==> config.mk <==
export PLATFORM = ihp-sg13g2
export DESIGN_NAME = mux_scan_ctrl
export DESIGN_NICKNAME = d
export VERILOG_FILES = /design/src/rtl/mux_scan_ctrl.sv
export SDC_FILE = /design/constraint.sdc
export NUM_CORES = 1
export LEC_CHECK = 0
export BUFFER_PORTS_ARGS = -buffer_cell sg13g2_buf_2
export CAP_MARGIN = 20
export CORE_UTILIZATION = 45
export DETAILED_ROUTE_END_ITERATION = 12
export HOLD_SLACK_MARGIN = 0.02
export PLACE_DENSITY_LB_ADDON = 0.25
export SLEW_MARGIN = 20
export SYNTH_ARGS = -nofsm -noshare
export SYNTH_HDL_FRONTEND = slang
export SYNTH_SLANG_ARGS = --single-unit
==> constraint.sdc <==
create_clock -name clk -period 1.8 [get_ports clk]
set_input_delay 0.18 -clock clk [delete_from_list [all_inputs] [get_ports clk]]
set_output_delay 0.18 -clock clk [all_outputs]
set_load 0.1 [all_outputs]
==> src/rtl/mux_scan_ctrl.sv <==
`default_nettype none
// ============================================================================
// Module      : mux_scan_ctrl
// Description : Sequential scanner in front of a 16:1 bit multiplexer.
//               Steps the 4-bit select through channels 0..15, holds each
//               enabled channel for SETTLE_CYCLES cycles before sampling,
//               assembles the 16 samples into a word and presents it on a
//               valid/ready handshake. One-shot or continuous scanning with
//               a per-channel enable mask captured at the start of each scan.
//
// Parameters  : SETTLE_CYCLES  cycles sel is held before sampling (1..15)
//
// Ports       : clk      in   clock, rising edge
//               rst_n    in   asynchronous active-low reset
//               start    in   begin a scan (honoured only when idle)
//               cont     in   continuous mode, captured with start
//               chan_en  in   16-bit channel enable, captured per scan
//               mux_out  in   multiplexer output bit
//               sel      out  registered multiplexer select
//               data     out  assembled scan word, data[k] from sel==k
//               valid    out  data valid
//               ready    in   downstream accepts when valid && ready
//               busy     out  high whenever not idle
//
// Revision    : 1.0  initial release
// ============================================================================
module mux_scan_ctrl #(
    parameter int SETTLE_CYCLES = 2
) (
    input  logic        clk,
    input  logic        rst_n,
    input  logic        start,
    input  logic        cont,
    input  logic [15:0] chan_en,
    input  logic        mux_out,
    output logic [3:0]  sel,
    output logic [15:0] data,
    output logic        valid,
    input  logic        ready,
    output logic        busy
);

    typedef enum logic [1:0] {
        ST_IDLE   = 2'd0,
        ST_SETTLE = 2'd1,
        ST_SAMPLE = 2'd2,
        ST_DONE   = 2'd3
    } state_t;

    localparam logic [3:0] C_SETTLE_LOAD = 4'(SETTLE_CYCLES - 1);
    localparam logic [3:0] C_LAST_CHAN   = 4'd15;

    state_t      r_state;
    logic [3:0]  r_sel;
    logic [3:0]  r_cnt;
    logic [15:0] r_shadow;
    logic [15:0] r_en;
    logic        r_cont;
    logic [15:0] r_data;
    logic        r_valid;

    state_t      w_state_nxt;
    logic [3:0]  w_sel_nxt;
    logic [3:0]  w_cnt_nxt;
    logic [15:0] w_shadow_nxt;
    logic [15:0] w_en_nxt;
    logic        w_cont_nxt;
    logic [15:0] w_data_nxt;
    logic        w_valid_nxt;
    logic [3:0]  w_sel_inc;
    logic        w_handshake;
    logic        w_launch;

    assign w_sel_inc   = r_sel + 4'd1;
    assign w_handshake = r_valid && ready;

    // A new scan launches from IDLE on start, or back-to-back from DONE on
    // the handshake edge when the job is continuous.
    assign w_launch = ((r_state == ST_IDLE) && start) ||
                      ((r_state == ST_DONE) && w_handshake && r_cont);

    always_ff @(posedge clk or negedge rst_n) begin
        if (!rst_n) begin
            r_state  <= ST_IDLE;
            r_sel    <= 4'd0;
            r_cnt    <= 4'd0;
            r_shadow <= 16'd0;
            r_en     <= 16'd0;
            r_cont   <= 1'b0;
            r_data   <= 16'd0;
            r_valid  <= 1'b0;
        end else begin
            r_state  <= w_state_nxt;
            r_sel    <= w_sel_nxt;
            r_cnt    <= w_cnt_nxt;
            r_shadow <= w_shadow_nxt;
            r_en     <= w_en_nxt;
            r_cont   <= w_cont_nxt;
            r_data   <= w_data_nxt;
            r_valid  <= w_valid_nxt;
        end
    end

    always_comb begin
        w_state_nxt  = r_state;
        w_sel_nxt    = r_sel;
        w_cnt_nxt    = r_cnt;
        w_shadow_nxt = r_shadow;
        w_en_nxt     = r_en;
        w_cont_nxt   = r_cont;
        w_data_nxt   = r_data;
        w_valid_nxt  = r_valid;

        case (r_state)
            ST_IDLE: begin
                w_sel_nxt = 4'd0;
            end

            ST_SETTLE: begin
                if (r_cnt == 4'd0) begin
                    w_state_nxt = ST_SAMPLE;
                end else begin
                    w_cnt_nxt = r_cnt - 4'd1;
                end
            end

            ST_SAMPLE: begin
                // Disabled channels are forced to 0 regardless of mux_out.
                w_shadow_nxt[r_sel] = mux_out & r_en[r_sel];
                if (r_sel == C_LAST_CHAN) begin
                    w_data_nxt  = w_shadow_nxt;
                    w_valid_nxt = 1'b1;
                    w_state_nxt = ST_DONE;
                end else begin
                    w_sel_nxt = w_sel_inc;
                    if (r_en[w_sel_inc]) begin
                        w_cnt_nxt   = C_SETTLE_LOAD;
                        w_state_nxt = ST_SETTLE;
                    end else begin
                        w_state_nxt = ST_SAMPLE;
                    end
                end
            end

            ST_DONE: begin
                // sel stays at 15 and data/valid hold until accepted.
                if (w_handshake) begin
                    w_valid_nxt = 1'b0;
                    if (!r_cont) begin
                        w_sel_nxt   = 4'd0;
                        w_state_nxt = ST_IDLE;
                    end
                end
            end

            default: begin
                w_state_nxt = ST_IDLE;
                w_sel_nxt   = 4'd0;
            end
        endcase

        // Launch overrides the per-state defaults above: capture the job
        // controls, clear the partial word and start at channel 0.
        if (w_launch) begin
            w_cont_nxt   = (r_state == ST_IDLE) ? cont : r_cont;
            w_en_nxt     = chan_en;
            w_sel_nxt    = 4'd0;
            w_shadow_nxt = 16'd0;
            if (chan_en[0]) begin
                w_cnt_nxt   = C_SETTLE_LOAD;
                w_state_nxt = ST_SETTLE;
            end else begin
                w_state_nxt = ST_SAMPLE;
            end
        end
    end

    assign sel   = r_sel;
    assign data  = r_data;
    assign valid = r_valid;
    assign busy  = (r_state != ST_IDLE);

endmodule
`default_nettype wire

==> results of run 1 <==
==> synth_stat cells (5+ instances only) <==
master / instances
sg13g2_dfrbpq_1: 59
sg13g2_o21ai_1: 57
sg13g2_nand2_1: 50
sg13g2_mux2_1: 23
sg13g2_a21oi_1: 20
sg13g2_and2_1: 10
sg13g2_nand3_1: 10
sg13g2_nor2b_1: 8
sg13g2_nor2_1: 7
sg13g2_a21o_1: 6
sg13g2_buf_1: 6
sg13g2_a22oi_1: 5
sg13g2_buf_4: 5
sg13g2_inv_1: 5
==> repair_timing <==
| item | CTS | global route |
|---|---|---|
| endpoints found under the hold margin | 0 | 6 |
| hold buffers | 0 | 6 |
| endpoints found under the setup margin | 0 | 0 |
==> worst max path at each step <==
stage                   end  depth (start not counted)  startpoint
3_5_place_dp   r_shadow[10]                          7      sel[1]
3_3_place_gp    r_shadow[5]                          7      sel[1]
2_1_floorplan   r_shadow[7]                          7      sel[1]
4_1_cts        r_shadow[10]                          7      sel[1]
5_1_grt         r_shadow[5]                          7      sel[1]
6_report       r_shadow[10]                          7      sel[1]
==> stage by stage <==
stage	util (%)	instance area, sq um	power, mW	std cells	hold WS (ns)
2_1_floorplan	-	5541	3.582	306	0.2664
3_3_place_gp	50.68	5922	3.791	367	0.2703
3_5_place_dp	50.68	5922	3.815	367	0.2748
4_1_cts	54.27	6341	4.873	389	0.03308
5_1_grt	55.11	6439	5.113	395	0.02034
6_report	55.11	6439	4.858	395	0.04316
==> cells by family after synthesis <==
logic type	synth area share, %
muxes	11.04
and+or+nand+nor	15.49
DFF	52.16
buffers and inverters	5.567
AOI/OAI and AO/OA	15.75
==> sequential cells by signal (all words and copies together) (netlist names) <==
register,flops
data,16
r_cnt,4
r_cont,1
r_en,16
r_shadow,15
r_state,2
sel,4
valid,1
==> cell type report <==
cell class / count / area share (%)
Inverter: 6 / 0.5354
Multi-Input combinational cell: 223 / 36.38
Clock buffer: 17 / 6.086
Timing Repair Buffer: 85 / 11.69
Sequential cell: 59 / 44.89
Clock inverter: 5 / 0.4227
==> where the power goes <==
part | switching (mW) | total [mW] | internal [mW]
Clock | 0.371 | 1.05 | 0.676
Sequential | 0.173 | 2.37 | 2.20
Combinational | 0.839 | 1.44 | 0.601
Total | 1.38 | 4.86 | 3.47
==> metal layers <==
layer / vias to the layer above / GRT usage (%) / routed length [um]
Metal2: 1104 / 16.19 / 5211
Metal4: 0 / 0 / 126
Metal1: 1306 / - / -
Metal3: 34 / 10.22 / 4308
Metal5: - / 0 / 0
==> results.md, run 1 <==
• number of cells on the worst reg-to-reg path: 7
• Post-CTS Repair Setup Buffers: 0
• synthesis-to-layout area growth: 16.21%
• count of distinct cell types in the synthesized netlist: 29
• clock slew seen by the registers of the worst setup and hold paths: 0.03 ns
• via/cell ratio: 6.187
• CP startpoint kind: register
• Ant. Diodes: 0
• Net Count, Synth: 328
• worst slack after detailed placement: 0.2477 ns
• via count: 2444
• cells resized by post-CTS repair: 0
• post-layout minimum cycle time: 1.591 ns
• unrepaired setup endpoints after global routing: no
• GRT Overall Usage: 6.423%
• FF-to-FF setup slack: 0.21 ns
• n_taps: 0
• ratio of total power to cell area: 754.5 nW/um^2
• Ys Warns: 1
• required time at the worst-slack endpoint: 2.00 ns
• number of max-fanout violations in the final report: 1
• Highest Clock Rate: 628.7 MHz
• result of the run: finished, violations left
• largest net degree at the start of global routing: 17
• HPWL reported at the end of detailed placement: 7.360 mm
• transition time at the pin with the least slew margin: 0.3218 ns
• Initial Util: 47.42%
• Std-Cell Rows: 28
• clk sinks: 59
• type of the worst setup path: register to register
• biggest area contributors in the synthesized netlist: sg13g2_dfrbpq_1 52%, sg13g2_o21ai_1 9.3%, sg13g2_mux2_1 7.5%, sg13g2_nand2_1 6.5%, sg13g2_a21oi_1 3.3%
• Final Routed Wirelength: 9.647 mm
• Max Cap Violations: 0
• maximum clock skew at final layout: 0.005640 ns
• worst hold path class: input pin to register
• leakage power: 362.2 nW
• number of setup violations in the final report: 0
• horizontal die dimension: 146.0 um
• Seq. cell area: 2890 sq um
• fraction of final layout cells sized beyond drive strength 1: 17.22%
• source of the worst hold timing path: chan_en[1]
• H-tree depth: 4
• RePlAce Congestion: 0.4790
• multi-input gate area in the final layout: 2342 sq um
• RR Startpoint: sel[1]
• TritonCTS clock tree: done
• r2r endpoint: r_shadow[10]
• antenna violation net count after detailed routing: 0
• PnR worst setup slack: 0.2094 ns
• maximum single-stage delay on the critical path: 0.23 ns
• largest vdd supply drop: 6.271 mV
• post-synthesis register bit count: 59
• Top-Level Pins: 44
• largest driver fanout on the critical path: 8
• cells along the critical path: buf_1, mux2_1, mux4_1, a22oi_1, or2_2, buf_1, o21ai_1
• share of the clock period used by the worst path: 88.37%
• worst hold path stage count: 2
• Primary FF master, synth: sg13g2_dfrbpq_1
• initial drt markers: 229
• Synth top area share: 52.16%
• DRT Pass-1 Iters: 4
• vias in the first global route: 2513
• clock latency of the later-clocked register in the worst-skew pair: 0.33 ns
• Top delay family on crit path: multiplexers
• netlist area before placement: 5541 sq um
• final hold violation count: 0
• Hold Crit Endpoint: r_en[1]
• detail-routed net length per standard cell: 24.42 um
• cell repeated most along the worst path: sg13g2_buf_1
• floorplan die height: 146.0 um
• failing checks: fanout limit
• number of fill cells in the layout: 657
• clock buffer count from CTS: 17
• most common cell after layout, fill and taps aside: sg13g2_dfrbpq_1
• global-route congestion overflow total: 0
• Post-Syn Instances: 306
• number of pins with negative max-slew slack in the final report: 0
• endpoint kind of the worst setup timing path: register
• initial antenna violation count: 0
• master cell of the clock root buffer: sg13g2_buf_4
• Critical-path top delay cell: sg13g2_mux2_1
• first-pass GRT wire length: 15.57 mm
• core outline area: 11680 sq um
• syn_area_per_cell: 18.11 sq um
• worst max-slew margin expressed relative to the limit: 87.17%
• Synth area leader: sg13g2_dfrbpq_1
• final-layout setup total negative slack: 0 ns
• DRC violations left: 0
• # nets final: 414
• total die area: 21310 sq um
• Bufs and invs on worst path: 2
• commonest cells after routing, fill and taps aside: 59 x sg13g2_dfrbpq_1, 57 x sg13g2_o21ai_1, 50 x sg13g2_nand2_1
• Max clock buf depth: 2
• sequential share of the synthesized area: 52.16%
• buffers added on ports: 43
• arrival time of data at the critical path endpoint: 1.79 ns
Note: power is estimated with default switching activity, not from simulation.
==> run 2: changes to the inputs <==
--- a/config.mk
+++ b/config.mk
@@ -7,6 +7,7 @@
 export LEC_CHECK = 0
 export BUFFER_PORTS_ARGS = -buffer_cell sg13g2_buf_2
 export CAP_MARGIN = 20
+export CORE_ASPECT_RATIO = 0.75
 export CORE_UTILIZATION = 45
 export DETAILED_ROUTE_END_ITERATION = 12
 export HOLD_SLACK_MARGIN = 0.02
==> run 2 against run 1 <==
Largest cell class unchanged. Utilization is 0.61 points lower. Design area is 2.1% higher. The run still ends with fanout limit unresolved. First-iteration DRC count is 42% lower. Worst hold slack better by 0.0033 ns. Die area is 0.38% higher. Combinational power hardly changed. Critical path type unchanged. Non-clock buffer count is 8 higher. Sequential power hardly changed. Global-route usage hardly changed. Register-to-register slack better by 0.05 ns.
==> results.md, run 2 (synthesis results as in run 1) <==
• result of the run: finished, violations left
• Ant. Diodes: 0, unchanged
• number of setup violations in the final report: 0, unchanged
• Initial Util: 45.92%, -1.5 points
• post-route worst hold slack: 0.04649 ns, +0.003324 ns
• Final Routed Wirelength: 9.546 mm, -1.0%
• vias in the first global route: 2538, +0.99%
• Final Core Density: 54.50%, -0.61 points
• horizontal die dimension: 163.1 um, +12%
• H-tree depth: 4, unchanged
• transition time at the pin with the least slew margin: 0.3545 ns, +0.03278 ns
• final hold violation count: 0, unchanged
• commonest cells after routing, fill and taps aside: 59 x sg13g2_dfrbpq_1, 57 x sg13g2_o21ai_1, 50 x sg13g2_nand2_1
• most common cell after layout, fill and taps aside: sg13g2_dfrbpq_1
• failing checks: fanout limit
• largest vdd supply drop: 5.461 mV, -13%
• internal power summed over all cells: 3.496 mW, +0.62%
• number of fill cells in the layout: 666, +1.4%
• worst max-slew margin expressed relative to the limit: 85.86%, -1.3 points
• required time at the worst-slack endpoint: 2.00 ns, about the same
• sequential group share of total power: 48.7%, about the same
• number of max-fanout violations in the final report: 1, unchanged
• maximum clock skew at final layout: 0.005796 ns, +0.0001556 ns
• Post-CTS Repair Setup Buffers: 0, unchanged
• Highest Clock Rate: 649.5 MHz, +3.3%
• RePlAce Congestion: 0.5018, +4.8%
• HPWL reported at the end of detailed placement: 7.415 mm, +0.75%
• TritonCTS clock tree: done
• clock latency of the later-clocked register in the worst-skew pair: 0.33 ns, about the same
• Critical-path top delay cell: sg13g2_dfrbpq_1
• Max clock buf depth: 2, unchanged
• master cell of the clock root buffer: sg13g2_buf_4
• core outline area: 12070 sq um, +3.3%
• initial antenna violation count: 0, unchanged
• ratio of total power to cell area: 742.0 nW/um^2, -1.7%
• synthesis-to-layout area growth: 18.66%
• Max Cap Violations: 0, unchanged
• leakage power: 384.3 nW, +6.1%
• endpoint kind of the worst setup timing path: register
• share of the clock period used by the worst path: 85.54%, -2.8 points
• Top delay family on crit path: multiplexers
• unrepaired setup endpoints after global routing: no
• global-route congestion overflow total: 0, unchanged
• CP startpoint kind: register
• total die area: 21390 sq um, +0.38%
• fraction of final layout cells sized beyond drive strength 1: 17.37%, +0.15 points
• number of pins with negative max-slew slack in the final report: 0, unchanged
• post-layout minimum cycle time: 1.540 ns, -0.05095 ns
• detail-routed net length per standard cell: 23.69 um, -3.0%
• largest driver fanout on the critical path: 8, unchanged
• power share of the clock group: 21.4%, -0.2 points
• cells along the critical path: buf_8, mux2_1, mux4_1, a22oi_1, or2_2, buf_1, o21ai_1
• antenna violation net count after detailed routing: 0, unchanged
• maximum single-stage delay on the critical path: 0.28 ns, +0.05 ns
• clk sinks: 59, unchanged
• Bufs and invs on worst path: 2, unchanged
• first-pass GRT wire length: 15.61 mm, +0.23%
• # nets final: 422, +1.9%
• Logic pwr share: 29.9%, +0.3 points
• final-layout setup total negative slack: 0 ns, unchanged
• reported net switching power: 1.382 mW, about the same
• sw frac: 28.33%, -0.14 points
• DRT Pass-1 Iters: 4, unchanged
• worst hold path class: input pin to register
• type of the worst setup path: register to register
• initial drt markers: 133, -42%
• clock buffer count from CTS: 17, unchanged
• n_taps: 0, unchanged
• DRC violations left: 0, unchanged
• total design power: 4.879 mW, +0.42%
• Top-Level Pins: 44, unchanged
• via/cell ratio: 6.132, -0.90%
• floorplan die height: 131.1 um, -10%
• Std-Cell Rows: 25, -11%
• clock slew seen by the registers of the worst setup and hold paths: 0.03 ns, about the same
• buffers added on ports: 43, unchanged
• largest net degree at the start of global routing: 17, unchanged
• GRT Overall Usage: 6.428%, about the same
• arrival time of data at the critical path endpoint: 1.74 ns, -0.05 ns
• via count: 2471, +1.1%
run 2: cell types whose count changed in the layout (fill, tap and decap cells not counted), sizes merged:
| cell | delta |
|---|---|
| dlygate4sd3 | +6 |
| buf | +2 |
run 2: worst paths after layout:
| kind | slack (ns) | endpoint | depth (start not counted) | from |
|---|---|---|---|---|
| max in group asynchronous | 1.20 | r_shadow[5] | 3 | rst_n |
| min reg2reg | 0.28 | data[0] | 2 | data[0] |
| max | 0.26 | r_shadow[6] | 7 | sel[1] |
| min | 0.05 | r_en[15] | 2 | chan_en[15] |
| min in group asynchronous | 0.06 | r_cnt[3] | 1 | rst_n |
| max reg2reg | 0.26 | r_shadow[6] | 7 | sel[1] |
run 2: per-layer routing:
| layer | wire, um | GRT usage (%) | vias to the layer above |
|---|---|---|---|
| Metal5 | 5 | 0 | - |
| Metal4 | 171 | 0 | 2 |
| Metal3 | 4522 | 11.04 | 46 |
| Metal2 | 4847 | 15.04 | 1094 |
| Metal1 | - | - | 1329 |
run 2: worst reg2reg max path, stage by stage, from the launching register on:
cell,delay (ns)
sg13g2_dfrbpq_1,0.28
sg13g2_buf_8,0.14
sg13g2_mux2_1,0.17
sg13g2_mux4_1,0.20
sg13g2_a22oi_1,0.18
sg13g2_or2_2,0.17
sg13g2_buf_1,0.19
sg13g2_o21ai_1,0.09
run 2: power groups by stage:
stage | combinational (mW) | sequential (mW) | clock (mW)
6_report | 1.46 | 2.38 | 1.04
5_1_grt | 1.60 | 2.42 | 1.13
4_1_cts | 1.44 | 2.38 | 1.07
3_5_place_dp | 1.44 | 2.40 | 0
3_3_place_gp | 1.41 | 2.40 | 0
2_1_floorplan | 1.13 | 2.45 | 0
run 2: final cells by class:
cell class / instances / area [sq um] / area share, %
repair buffers: 93 / 889.1 / 13.52
clock buffers: 17 / 391.9 / 5.960
clock inverters: 5 / 27.22 / 0.4139
multi-input cells: 223 / 2342 / 35.62
inverters: 6 / 34.47 / 0.5243
flip-flops and latches: 59 / 2890 / 43.96
run 2: per-stage QoR:
stage / cells / cell area (sq um) / setup slack [ns]
floorplan: 306 / 5541 / 0.2492
finish: 403 / 6575 / 0.2604
detailed placement: 369 / 5960 / 0.2646
CTS: 391 / 6379 / 0.2665
global placement: 369 / 5960 / 0.3445
global route: 403 / 6575 / 0.1404
run 2: repair_timing:
| action | CTS | global route |
|---|---|---|
| gates resized for setup | 0 | 0 |
| endpoints found under the hold margin | 0 | 12 |
| hold buffers | 0 | 12 |
